$ cat src/rtl/button_debounce_pulse.sv
// Push-button conditioner: synchroniser, stability-counter debounce FSM, one-cycle press/release
// pulses and optional hold-to-repeat.
module button_debounce_pulse #(
    parameter int unsigned SYNC_STAGES   = 2,
    parameter int unsigned STABLE_CYCLES = 1_000_000,
    parameter int unsigned REPEAT_DELAY  = 0,
    parameter int unsigned REPEAT_PERIOD = 10_000_000
) (
    input  logic clk,
    input  logic reset,
    input  logic PB_raw,
    output logic out_DebouncedPulse,
    output logic out_ReleasePulse,
    output logic out_DebouncedLevel
);

    localparam int unsigned StableW   = $clog2(STABLE_CYCLES + 1);
    localparam int unsigned RepeatMax = (REPEAT_DELAY > REPEAT_PERIOD) ? REPEAT_DELAY
                                                                       : REPEAT_PERIOD;
    localparam int unsigned RepeatW   = $clog2(RepeatMax + 1);
    localparam bit          RepeatEn  = (REPEAT_DELAY != 0);

    localparam logic [StableW-1:0] StableTarget = StableW'(STABLE_CYCLES);
    localparam logic [RepeatW-1:0] DelayTarget  = RepeatW'(REPEAT_DELAY);
    localparam logic [RepeatW-1:0] PeriodTarget = RepeatW'(REPEAT_PERIOD);
    localparam logic [RepeatW-1:0] RepeatSat    = RepeatW'(RepeatMax);

    typedef enum logic [1:0] {
        StReleased,
        StPressWait,
        StPressed,
        StRelWait
    } state_e;

    state_e               stateQ, stateD;
    logic [SYNC_STAGES-1:0] syncQ;
    logic                 sync;
    logic [StableW-1:0]   stableCntQ, stableCntD, stableInc;
    logic [RepeatW-1:0]   repeatCntQ, repeatCntD, repeatStep;
    logic                 repeatArmedQ, repeatArmedD;
    logic                 pressPulseQ, pressPulseD;
    logic                 releasePulseQ, releasePulseD;

    assign sync = syncQ[SYNC_STAGES-1];

    always_ff @(posedge clk) begin
        if (reset) begin
            syncQ         <= '0;
            stateQ        <= StReleased;
            stableCntQ    <= '0;
            repeatCntQ    <= '0;
            repeatArmedQ  <= 1'b0;
            pressPulseQ   <= 1'b0;
            releasePulseQ <= 1'b0;
        end else begin
            syncQ         <= {syncQ[SYNC_STAGES-2:0], PB_raw};
            stateQ        <= stateD;
            stableCntQ    <= stableCntD;
            repeatCntQ    <= repeatCntD;
            repeatArmedQ  <= repeatArmedD;
            pressPulseQ   <= pressPulseD;
            releasePulseQ <= releasePulseD;
        end
    end

    assign stableInc  = (stableCntQ == StableTarget) ? stableCntQ : stableCntQ + 1'b1;
    assign repeatStep = (repeatCntQ == RepeatSat) ? repeatCntQ : repeatCntQ + 1'b1;

    always_comb begin
        stateD        = stateQ;
        stableCntD    = stableCntQ;
        repeatCntD    = repeatCntQ;
        repeatArmedD  = repeatArmedQ;
        pressPulseD   = 1'b0;
        releasePulseD = 1'b0;

        unique case (stateQ)
            StReleased: begin
                if (sync) begin
                    stateD     = StPressWait;
                    stableCntD = StableW'(1);
                end
            end
            StPressWait: begin
                if (!sync) begin
                    stateD     = StReleased;
                    stableCntD = '0;
                end else if (stableCntQ >= StableTarget) begin
                    stateD       = StPressed;
                    stableCntD   = '0;
                    pressPulseD  = 1'b1;
                    repeatCntD   = '0;
                    repeatArmedD = 1'b0;
                end else begin
                    stableCntD = stableInc;
                end
            end
            StPressed: begin
                if (!sync) begin
                    stateD     = StRelWait;
                    stableCntD = StableW'(1);
                end
            end
            StRelWait: begin
                // A bounce back high resumes PRESSED without a new press pulse
                if (sync) begin
                    stateD     = StPressed;
                    stableCntD = '0;
                end else if (stableCntQ >= StableTarget) begin
                    stateD        = StReleased;
                    stableCntD    = '0;
                    releasePulseD = 1'b1;
                    repeatCntD    = '0;
                    repeatArmedD  = 1'b0;
                end else begin
                    stableCntD = stableInc;
                end
            end
            default: stateD = StReleased;
        endcase

        // Repeat timing spans PRESSED and REL_WAIT; suppressed on the edge that releases
        if (RepeatEn && (stateQ == StPressed || stateQ == StRelWait) && stateD != StReleased) begin
            if ((!repeatArmedQ && repeatStep == DelayTarget) ||
                (repeatArmedQ && repeatStep == PeriodTarget)) begin
                pressPulseD  = 1'b1;
                repeatCntD   = '0;
                repeatArmedD = 1'b1;
            end else begin
                repeatCntD = repeatStep;
            end
        end
    end

    assign out_DebouncedPulse = pressPulseQ;
    assign out_ReleasePulse   = releasePulseQ;
    assign out_DebouncedLevel = (stateQ == StPressed) || (stateQ == StRelWait);

endmodule

$ cat config.mk
export PLATFORM = asap7
export DESIGN_NAME = button_debounce_pulse
export DESIGN_NICKNAME = d
export VERILOG_FILES = /design/src/rtl/button_debounce_pulse.sv
export SDC_FILE = /design/constraint.sdc
export NUM_CORES = 1
export LEC_CHECK = 0
export ABC_AREA = 1
export ABC_CLOCK_PERIOD_IN_PS = 380
export BUFFER_PORTS_ARGS = -buffer_cell BUFx2_ASAP7_75t_R
export CAP_MARGIN = 10
export CORE_ASPECT_RATIO = 1.5
export CORE_MARGIN = 1
export CORE_UTILIZATION = 24
export CORNER = BC
export DETAILED_ROUTE_END_ITERATION = 6
export SETUP_SLACK_MARGIN = 50.0
export SLEW_MARGIN = 20
export SYNTH_ARGS = -nofsm -noshare
export SYNTH_HDL_FRONTEND = slang
export SYNTH_SLANG_ARGS = --single-unit
$ cat constraint.sdc
# times in ps, capacitances in fF
create_clock -name clk -period 380 [get_ports clk]
set_input_delay 0 -clock clk [delete_from_list [all_inputs] [get_ports clk]]
set_output_delay 0 -clock clk [all_outputs]
set_load 1 [all_outputs]
$ cat asap7_excerpts/config.mk
# Excerpt of asap7/config.mk
# A value set with ?= is a default, which the design's own settings replace.
export DONT_USE_CELLS          = *x1p*_ASAP7* *xp*_ASAP7*
export DONT_USE_CELLS          += SDF* ICG*
export MIN_ROUTING_LAYER       ?= M2
export MIN_CLK_ROUTING_LAYER   ?= M4
export MAX_ROUTING_LAYER       ?= M7
$ cat asap7_excerpts/tech.lef
# Excerpt of asap7/lef/asap7_tech_1x_201209.lef
LAYER M1
  TYPE ROUTING ;
  DIRECTION VERTICAL ;
  PITCH 0.036 ;
  WIDTH 0.018 ;
END M1
LAYER M2
  TYPE ROUTING ;
  DIRECTION HORIZONTAL ;
  WIDTH 0.018 ;
  PITCH 0.045 0.036 ;
END M2
LAYER M3
  TYPE ROUTING ;
  DIRECTION VERTICAL ;
  PITCH 0.036 ;
  WIDTH 0.018 ;
END M3
LAYER M4
  TYPE ROUTING ;
  DIRECTION HORIZONTAL ;
  PITCH 0.048 ;
  WIDTH 0.024 ;
END M4
LAYER M5
  TYPE ROUTING ;
  DIRECTION VERTICAL ;
  PITCH 0.048 ;
  WIDTH 0.024 ;
END M5
LAYER M6
  TYPE ROUTING ;
  DIRECTION HORIZONTAL ;
  PITCH 0.064 ;
  WIDTH 0.032 ;
END M6
LAYER M7
  TYPE ROUTING ;
  DIRECTION VERTICAL ;
  PITCH 0.064 ;
  WIDTH 0.032 ;
  TYPE ROUTING ;
  DIRECTION VERTICAL ;
END M7
# Excerpt of asap7/lef/asap7sc7p5t_28_R_1x_220121a.lef
SITE asap7sc7p5t
  CLASS CORE ;
  SIZE 0.054 BY 0.270 ;
END asap7sc7p5t
$ cat asap7_excerpts/setRC.tcl
# Excerpt of asap7/setRC.tcl
# Resistance in kohm and capacitance in fF, per um of wire. Final timing uses extracted values instead.
set_layer_rc -layer M2 -resistance 4.62311E-02 -capacitance 1.84542E-01
set_layer_rc -layer M3 -resistance 3.63251E-02 -capacitance 1.53955E-01
set_layer_rc -layer M4 -resistance 2.03083E-02 -capacitance 1.89434E-01
set_layer_rc -layer M5 -resistance 1.93005E-02 -capacitance 1.71593E-01
set_layer_rc -layer M6 -resistance 1.18619E-02 -capacitance 1.76146E-01
set_layer_rc -layer M7 -resistance 1.25311E-02 -capacitance 1.47030E-01
set_wire_rc -signal -resistance 3.23151E-02 -capacitance 1.73323E-01
set_wire_rc -clock -resistance 5.13971E-02 -capacitance 1.44549E-01
$ cat asap7_excerpts/cells.lib
/* Excerpt of the cell library that the flow read, with its values unchanged. It holds, for a
   selection of cell families, the type with the most instances after synthesis. Some cells of the
   worst setup path after layout are included. Some of that path's arcs have their delay table, in
   full. All files have the units and conditions of the first. Everything else is left out. */
/* asap7/lib/NLDM/asap7sc7p5t_AO_RVT_FF_nldm_211120.lib.gz */
library (asap7sc7p5t_AO_RVT_FF_nldm_211120) {
  delay_model : table_lookup;
  capacitive_load_unit (1,ff);
  leakage_power_unit : "1pW";
  time_unit : "1ps";
  voltage_unit : "1V";
  nom_temperature : 0;
  nom_voltage : 0.77;
  operating_conditions (PVT_0P77V_0C) {
    process : 1;
    temperature : 0;
    voltage : 0.77;
  }
  lu_table_template (delay_template_7x7_x1) {
    variable_1 : input_net_transition;
    variable_2 : total_output_net_capacitance;
  }
  cell (AOI211x1_ASAP7_75t_R) {
    area : 0.17496;
    pin (Y) {
      direction : output;
      function : "(!A1 * !B * !C) + (!A2 * !B * !C)";
      timing () {
        related_pin : "A1";
        timing_sense : negative_unate;
        timing_type : combinational;
        cell_fall (delay_template_7x7_x1) {
          index_1 ("5, 10, 20, 40, 80, 160, 320");
          index_2 ("0.72, 1.44, 2.88, 5.76, 11.52, 23.04, 46.08");
          values ( \
            "11.1803, 14.1946, 20.0739, 31.6969, 54.7263, 100.663, 192.489", \
            "12.0943, 15.143, 21.05, 32.618, 55.6875, 101.597, 193.419", \
            "13.9119, 17.0942, 22.98, 34.6337, 57.7447, 103.589, 195.404", \
            "16.8629, 20.3469, 26.8467, 38.7082, 61.7836, 107.546, 199.293", \
            "21.2204, 25.4828, 32.6533, 46.1589, 69.9087, 115.82, 207.501", \
            "27.6055, 32.8625, 41.8516, 57.3693, 84.3531, 131.966, 223.835", \
            "36.5639, 43.307, 54.657, 74.0676, 106.169, 160.604, 256.284" \
          );
        }
      }
    }
    pin (A1) {
      direction : input;
      capacitance : 0.91577;
      rise_capacitance : 0.9071;
      fall_capacitance : 0.91577;
    }
    pin (A2) {
      direction : input;
      capacitance : 0.997;
      rise_capacitance : 0.981187;
      fall_capacitance : 0.997;
    }
    pin (B) {
      direction : input;
      capacitance : 0.975073;
      rise_capacitance : 0.958762;
      fall_capacitance : 0.975073;
    }
    pin (C) {
      direction : input;
      capacitance : 1.05968;
      rise_capacitance : 1.05968;
      fall_capacitance : 1.05803;
    }
  }
}
/* asap7/lib/NLDM/asap7sc7p5t_INVBUF_RVT_FF_nldm_220122.lib.gz */
library (asap7sc7p5t_INVBUF_RVT_FF_nldm_211120) {
  cell (INVx1_ASAP7_75t_R) {
    area : 0.04374;
    leakage_power () {
      value : 32.6162;
    }
    pin (Y) {
      direction : output;
      function : "!A";
    }
    pin (A) {
      direction : input;
      capacitance : 0.683716;
      rise_capacitance : 0.683678;
      fall_capacitance : 0.683716;
    }
  }
}
/* asap7/lib/NLDM/asap7sc7p5t_OA_RVT_FF_nldm_211120.lib.gz */
library (asap7sc7p5t_OA_RVT_FF_nldm_211120) {
  lu_table_template (delay_template_7x7_x1) {
    variable_1 : input_net_transition;
    variable_2 : total_output_net_capacitance;
  }
  cell (OAI21x1_ASAP7_75t_R) {
    area : 0.11664;
    pin (Y) {
      direction : output;
      function : "(!A1 * !A2) + (!B)";
      timing () {
        related_pin : "A2";
        timing_sense : negative_unate;
        timing_type : combinational;
        cell_rise (delay_template_7x7_x1) {
          index_1 ("5, 10, 20, 40, 80, 160, 320");
          index_2 ("0.72, 1.44, 2.88, 5.76, 11.52, 23.04, 46.08");
          values ( \
            "7.62249, 9.5004, 13.1941, 20.5259, 35.1274, 64.3086, 122.646", \
            "8.79694, 10.7015, 14.4116, 21.754, 36.3768, 65.5727, 123.861", \
            "10.6223, 12.7978, 16.8088, 24.1873, 38.8103, 68.0325, 126.366", \
            "13.2696, 15.9262, 20.5735, 28.794, 43.4584, 72.717, 131.206", \
            "17.2274, 20.5181, 26.2519, 36.0986, 52.9224, 82.4706, 140.835", \
            "23.354, 27.4966, 34.5892, 46.7621, 66.4664, 100.974, 160.968", \
            "32.9131, 38.2257, 47.4283, 62.7154, 87.3468, 128.026, 197.173" \
          );
        }
      }
    }
    pin (A1) {
      direction : input;
      capacitance : 1.23921;
      rise_capacitance : 1.23921;
      fall_capacitance : 1.22492;
    }
    pin (A2) {
      direction : input;
      capacitance : 1.07892;
      rise_capacitance : 1.07761;
      fall_capacitance : 1.07892;
    }
    pin (B) {
      direction : input;
      capacitance : 1.37889;
      rise_capacitance : 1.37827;
      fall_capacitance : 1.37889;
    }
  }
}
/* asap7/lib/NLDM/asap7sc7p5t_SIMPLE_RVT_FF_nldm_211120.lib.gz */
library (asap7sc7p5t_SIMPLE_RVT_FF_nldm_250407) {
  cell (NAND2x1_ASAP7_75t_R) {
    area : 0.08748;
    cell_leakage_power : 73.0228;
    leakage_power () {
      value : 73.0228;
    }
    pin (Y) {
      direction : output;
      function : "(!A) + (!B)";
    }
    pin (A) {
      direction : input;
      capacitance : 1.07898;
      rise_capacitance : 1.07898;
      fall_capacitance : 1.04531;
    }
    pin (B) {
      direction : input;
      capacitance : 1.08055;
      rise_capacitance : 1.07894;
      fall_capacitance : 1.08055;
    }
  }
  cell (NOR2x1_ASAP7_75t_R) {
    area : 0.08748;
    cell_leakage_power : 45.8729;
    leakage_power () {
      value : 45.8729;
    }
    pin (Y) {
      direction : output;
      function : "(!A * !B)";
    }
    pin (A) {
      direction : input;
      capacitance : 1.08944;
      rise_capacitance : 1.05275;
      fall_capacitance : 1.08944;
    }
    pin (B) {
      direction : input;
      capacitance : 1.10419;
      rise_capacitance : 1.10419;
      fall_capacitance : 1.10223;
    }
  }
}
/* asap7/lib/NLDM/asap7sc7p5t_SEQ_RVT_FF_nldm_220123.lib */
library (asap7sc7p5t_SEQ_RVT_FF_nldm_220123) {
  lu_table_template (delay_template_7x7) {
    variable_1 : input_net_transition;
    variable_2 : total_output_net_capacitance;
  }
  cell (DFFHQNx1_ASAP7_75t_R) {
    area : 0.2916;
    leakage_power () {
      value : 150.698;
    }
    pin (QN) {
      direction : output;
      function : "IQN";
      timing () {
        related_pin : "CLK";
        timing_sense : non_unate;
        timing_type : rising_edge;
        cell_rise (delay_template_7x7) {
          index_1 ("5, 10, 20, 40, 80, 160, 320");
          index_2 ("0.72, 1.44, 2.88, 5.76, 11.52, 23.04, 46.08");
          values ( \
            "33.7549, 37.0862, 42.5329, 51.6495, 67.6078, 98.0141, 158.312", \
            "35.3278, 38.6193, 44.0722, 53.2093, 69.1807, 99.5755, 159.863", \
            "37.8917, 41.225, 46.6707, 55.7888, 71.7458, 102.15, 162.447", \
            "41.5975, 44.9369, 50.3807, 59.4977, 75.4545, 105.863, 166.15", \
            "46.4214, 49.7606, 55.2055, 64.3239, 80.2705, 110.691, 170.977", \
            "52.6827, 56.0193, 61.4665, 70.5944, 86.5556, 116.977, 177.287", \
            "60.1412, 63.481, 68.9239, 78.0464, 94.0076, 124.42, 184.711" \
          );
        }
      }
    }
    pin (CLK) {
      direction : input;
      capacitance : 0.52201;
      rise_capacitance : 0.517449;
      fall_capacitance : 0.52201;
    }
    pin (D) {
      direction : input;
      capacitance : 0.62135;
      rise_capacitance : 0.62135;
      fall_capacitance : 0.619256;
    }
    ff (IQN,IQNN) {
      clocked_on : "CLK";
      next_state : "!D";
    }
  }
}
## Cells and area after synthesis, for the excerpt's cell types

Cells by type:

| cell | number | total area (µm²) |
|---|---|---|
| NOR2x1 | 37 | 3.237 |
| DFFHQNx1 | 26 | 7.582 |
| INVx1 | 19 | 0.831 |
| NAND2x1 | 15 | 1.312 |
| OAI21x1 | 4 | 0.467 |
| AOI211x1 | 1 | 0.175 |
| other types (22) | 63 | 7.902 |
| all cells | 165 | 21.506 |

## Worst setup path after layout, arc by arc

With extracted wires. A load is pins plus wire; the timer also models wire resistance, so a delay can differ from the table's value at that load.

- Path type: register to register
- Clock arrival at the launching flip-flop: 40.7 ps

Arc by arc:

| cell | arc | edge in and out | input wire delay (ps) | input transition (ps) | load (fF) | cell delay (ps) |
|---|---|---|---|---|---|---|
| DFFHQNx1 | CLK->QN | rise->rise | 0.0 | 20.7 | 4.87 | 52.9 |
| INVx3 | A->Y | rise->fall | 0.3 | 38.5 | 5.19 | 13.6 |
| NOR2x1 | B->Y | fall->rise | 0.3 | 17.9 | 1.15 | 10.3 |
| NAND2x1 | B->Y | rise->fall | 0.1 | 13.0 | 1.18 | 7.9 |
| NOR2x1 | B->Y | fall->rise | 0.1 | 9.8 | 2.25 | 11.4 |
| AOI211x1 | A1->Y | rise->fall | 0.3 | 17.7 | 1.15 | 15.4 |
| OAI21x1 | A2->Y | fall->rise | 0.1 | 21.5 | 26.76 | 76.7 |
| NOR2x1 | A->Y | rise->fall | 2.4 | 165.9 | 0.66 | 23.7 |

- Arrival: 256.1 ps
- Required time: 416.7 ps
- Setup slack: 160.6 ps

==> metrics.txt <==
status=finished, final reports clean; leakage=about 13 nW; final hold viol count=0; post-DP HPWL=about 220 um; chip height=~14 um; M3 wire len=152 um; Setup CP Type=flop to flop; CTS H-tree lvls=1; worst path arrival time=around 260 ps; most instantiated cells after synthesis=NOR2x1 (37), DFFHQNx1 (26), INVx1 (19), NAND2x1 (15); # placed instances=approximately 250; largest cells by area after synthesis=DFFHQNx1 (35%), NOR2x1 (15%), NAND2x1 (6.1%); Min Hold Slack=around 4.5 ps; Tot GR Track Use=0.0296; DR WL/cell=~1.1 um; # diodes=0; hold endpoint=syncQ[0]; die area=132 um2; I/O pin cnt=6; Comb power frac=0.087; Mapped Cells=roughly 170; clk slew on worst S/H paths=slightly above 20 ps; Iter 0 DRT Violations=7; Die Wd=just under 10 um; first-pass GRT wire length=502 um; largest net degree at the start of global routing=20; Worst setup SP type=flop; Rel. slew slack=0.482; post-synthesis async set-or-reset flop share=0; total clock sinks=26; most common cell in the netlist=NOR2x1; ratio of cells with drive above 1 in the final layout=0.273; worst hold path startpoint=PB_raw; routed vias=roughly 1100; Mean Syn Cell Area=~0.13 um2; CTS max path bufs=2; synthesized area=21.5 um2; RSZ-0062 raised after global routing=no; vias in the first global route=about 1200; final setup vio count=0; CTS tree=built; Reg power frac=0.592; syn nets=around 170; sum of negative setup slack=0 ps; post-layout util=0.283; Hold Path Stages=5; critical register-to-register path startpoint=stableCntQ[15]; fin nets=180; core area=a little under 90 um2; f_max=4560 MHz; CTS root buf=BUFx4; worst-margin pin slew=roughly 170 ps; crit end category=flop; final wirelength=around 280 um; Synth top area share=0.353; WL M4=~3 um; reg-to-reg critical path endpoint=stableCntQ[2]; Distinct cells, synth=28; top routing layer used=M5; Rows=42; Sw Share=0.251; area leader, netlist=DFFHQNx1; VDD IR max=1510 uV; min Tclk post-route=219 ps; M2 wire length=around 110 um; drt first pass iters=3; Starting Density=0.247; #FFs+latches synth=26; clk_skew=roughly 2.5 ps; Clk Latency, worst-skew pair=roughly 41 ps; grt ovf=0; area delta synth->final=14.4%; final worst-path cycle share=0.577; crit-path max FO=19; clock share of power=0.321; number of fill cells=404; Num CTS Buffers=3; register area share after synthesis=0.353; post_cts resized=0; Final ANT Viol Nets=0; # Max-Cap Violations=0; Hold Crit Class=input pin to flop; critical path required time=between 400 and 500 ps; final max-slew violation count=0; internal power=roughly 0.00014 W; R2R cell count=7; Post-synth top flop=DFFHQNx1; flop2flop setup slack=161 ps; post-DR vias/cell=between 4 and 5; synth warn=1; RePlAce Congestion=about 0.5; pwr dens=roughly 7300 nW/um2; NetSw=0.0000453 W; Residual DRC=0; non-filler instance count after layout=260; port bufs=5
## state kept, by name (all words and copies together) (netlist names)
name and count:
out_DebouncedPulse 1, syncQ 2, stateQ 2, out_ReleasePulse 1, stableCntQ 20
## metal layers
metal  GRT usage  vias to the layer above
M6             0                        0
M5        0.0173                        0
M7             0                        -
M1             -                      527
M2        0.0569                      585
M3        0.0647                       13
M4       0.00453                       10
## worst max-delay path, cell delays in order, from the launching register on
cell,delay [ps]
DFFHQNx1,53
INVx3,14
NOR2x1,10
NAND2x1,8
NOR2x1,11
AOI211x1,15
OAI21x1,77
NOR2x1,24
## how the worst max path moves through the flow
| stage | depth (start not counted) | startpoint | endpoint | slack (ps) |
|---|---|---|---|---|
| after floorplan | 10 | stableCntQ[9] | stableCntQ[18] | 199 |
| after global placement | 7 | stableCntQ[15] | stableCntQ[17] | 159 |
| after detailed placement | 7 | stableCntQ[15] | stableCntQ[11] | 157 |
| after CTS | 7 | stableCntQ[15] | stableCntQ[2] | 159 |
| after global routing | 7 | stableCntQ[15] | stableCntQ[17] | 150 |
| final | 7 | stableCntQ[15] | stableCntQ[2] | 161 |
## power by group through the flow
stage | registers [W] | clock network [W] | logic [W]
5_1_grt | 0.000107 | 0.0000620 | 0.0000166
2_1_floorplan | 0.000109 | 0 | 0.0000183
3_3_place_gp | 0.000111 | 0 | 0.0000144
3_5_place_dp | 0.000111 | 0 | 0.0000145
6_report | 0.000107 | 0.0000579 | 0.0000158
4_1_cts | 0.000107 | 0.0000590 | 0.0000159
## what timing repair did
| action | in CTS | in global routing |
|---|---|---|
| hold buffers | 7 | 0 |
| endpoints found under the hold margin | 6 | 0 |
| setup buffers | 0 | 0 |
## cell type report
type                       count  area, um2  area share
tap                           84       2.45      0.0996
clock buffer                   4      0.423      0.0172
sequential                    26       7.58       0.308
timing repair buffer          12      0.875      0.0356
multi-input combinational    112       12.2       0.498
inverter                      22       1.02      0.0415
## cells by family after synthesis
family / count (synthesis) / share of synthesized area
buf+inv: 27 / 0.0780
xor+xnor: 11 / 0.0827
compound gates: 20 / 0.105
flops: 26 / 0.353
simple gates: 81 / 0.382
## metrics by stage
step	power (W)	setup slack (ps)	instance area (um2)
finish	0.000180	161	24.6
global route	0.000185	150	24.6
CTS	0.000182	159	24.6
detailed placement	0.000125	157	23.7
global placement	0.000125	159	23.7
floorplan	0.000127	199	21.5
## layout by cell type (no fill, tap or decap), drive strengths merged
| master | count |
|---|---|
| NOR2 | 40 |
| DFFHQN | 26 |
| INV | 22 |
| NAND2 | 17 |
| BUF | 16 |
| AOI21 | 7 |
| AND2 | 7 |
| NOR3 | 7 |
| XOR2 | 7 |
| OAI21 | 4 |
| NAND3 | 4 |
| XNOR2 | 4 |
| OA21 | 4 |
| AND3 | 3 |
| AO21 | 3 |
| OR4 | 2 |
| OA211 | 1 |
| AOI211 | 1 |
| OR2 | 1 |
Note: power is estimated with default switching activity, not from simulation.
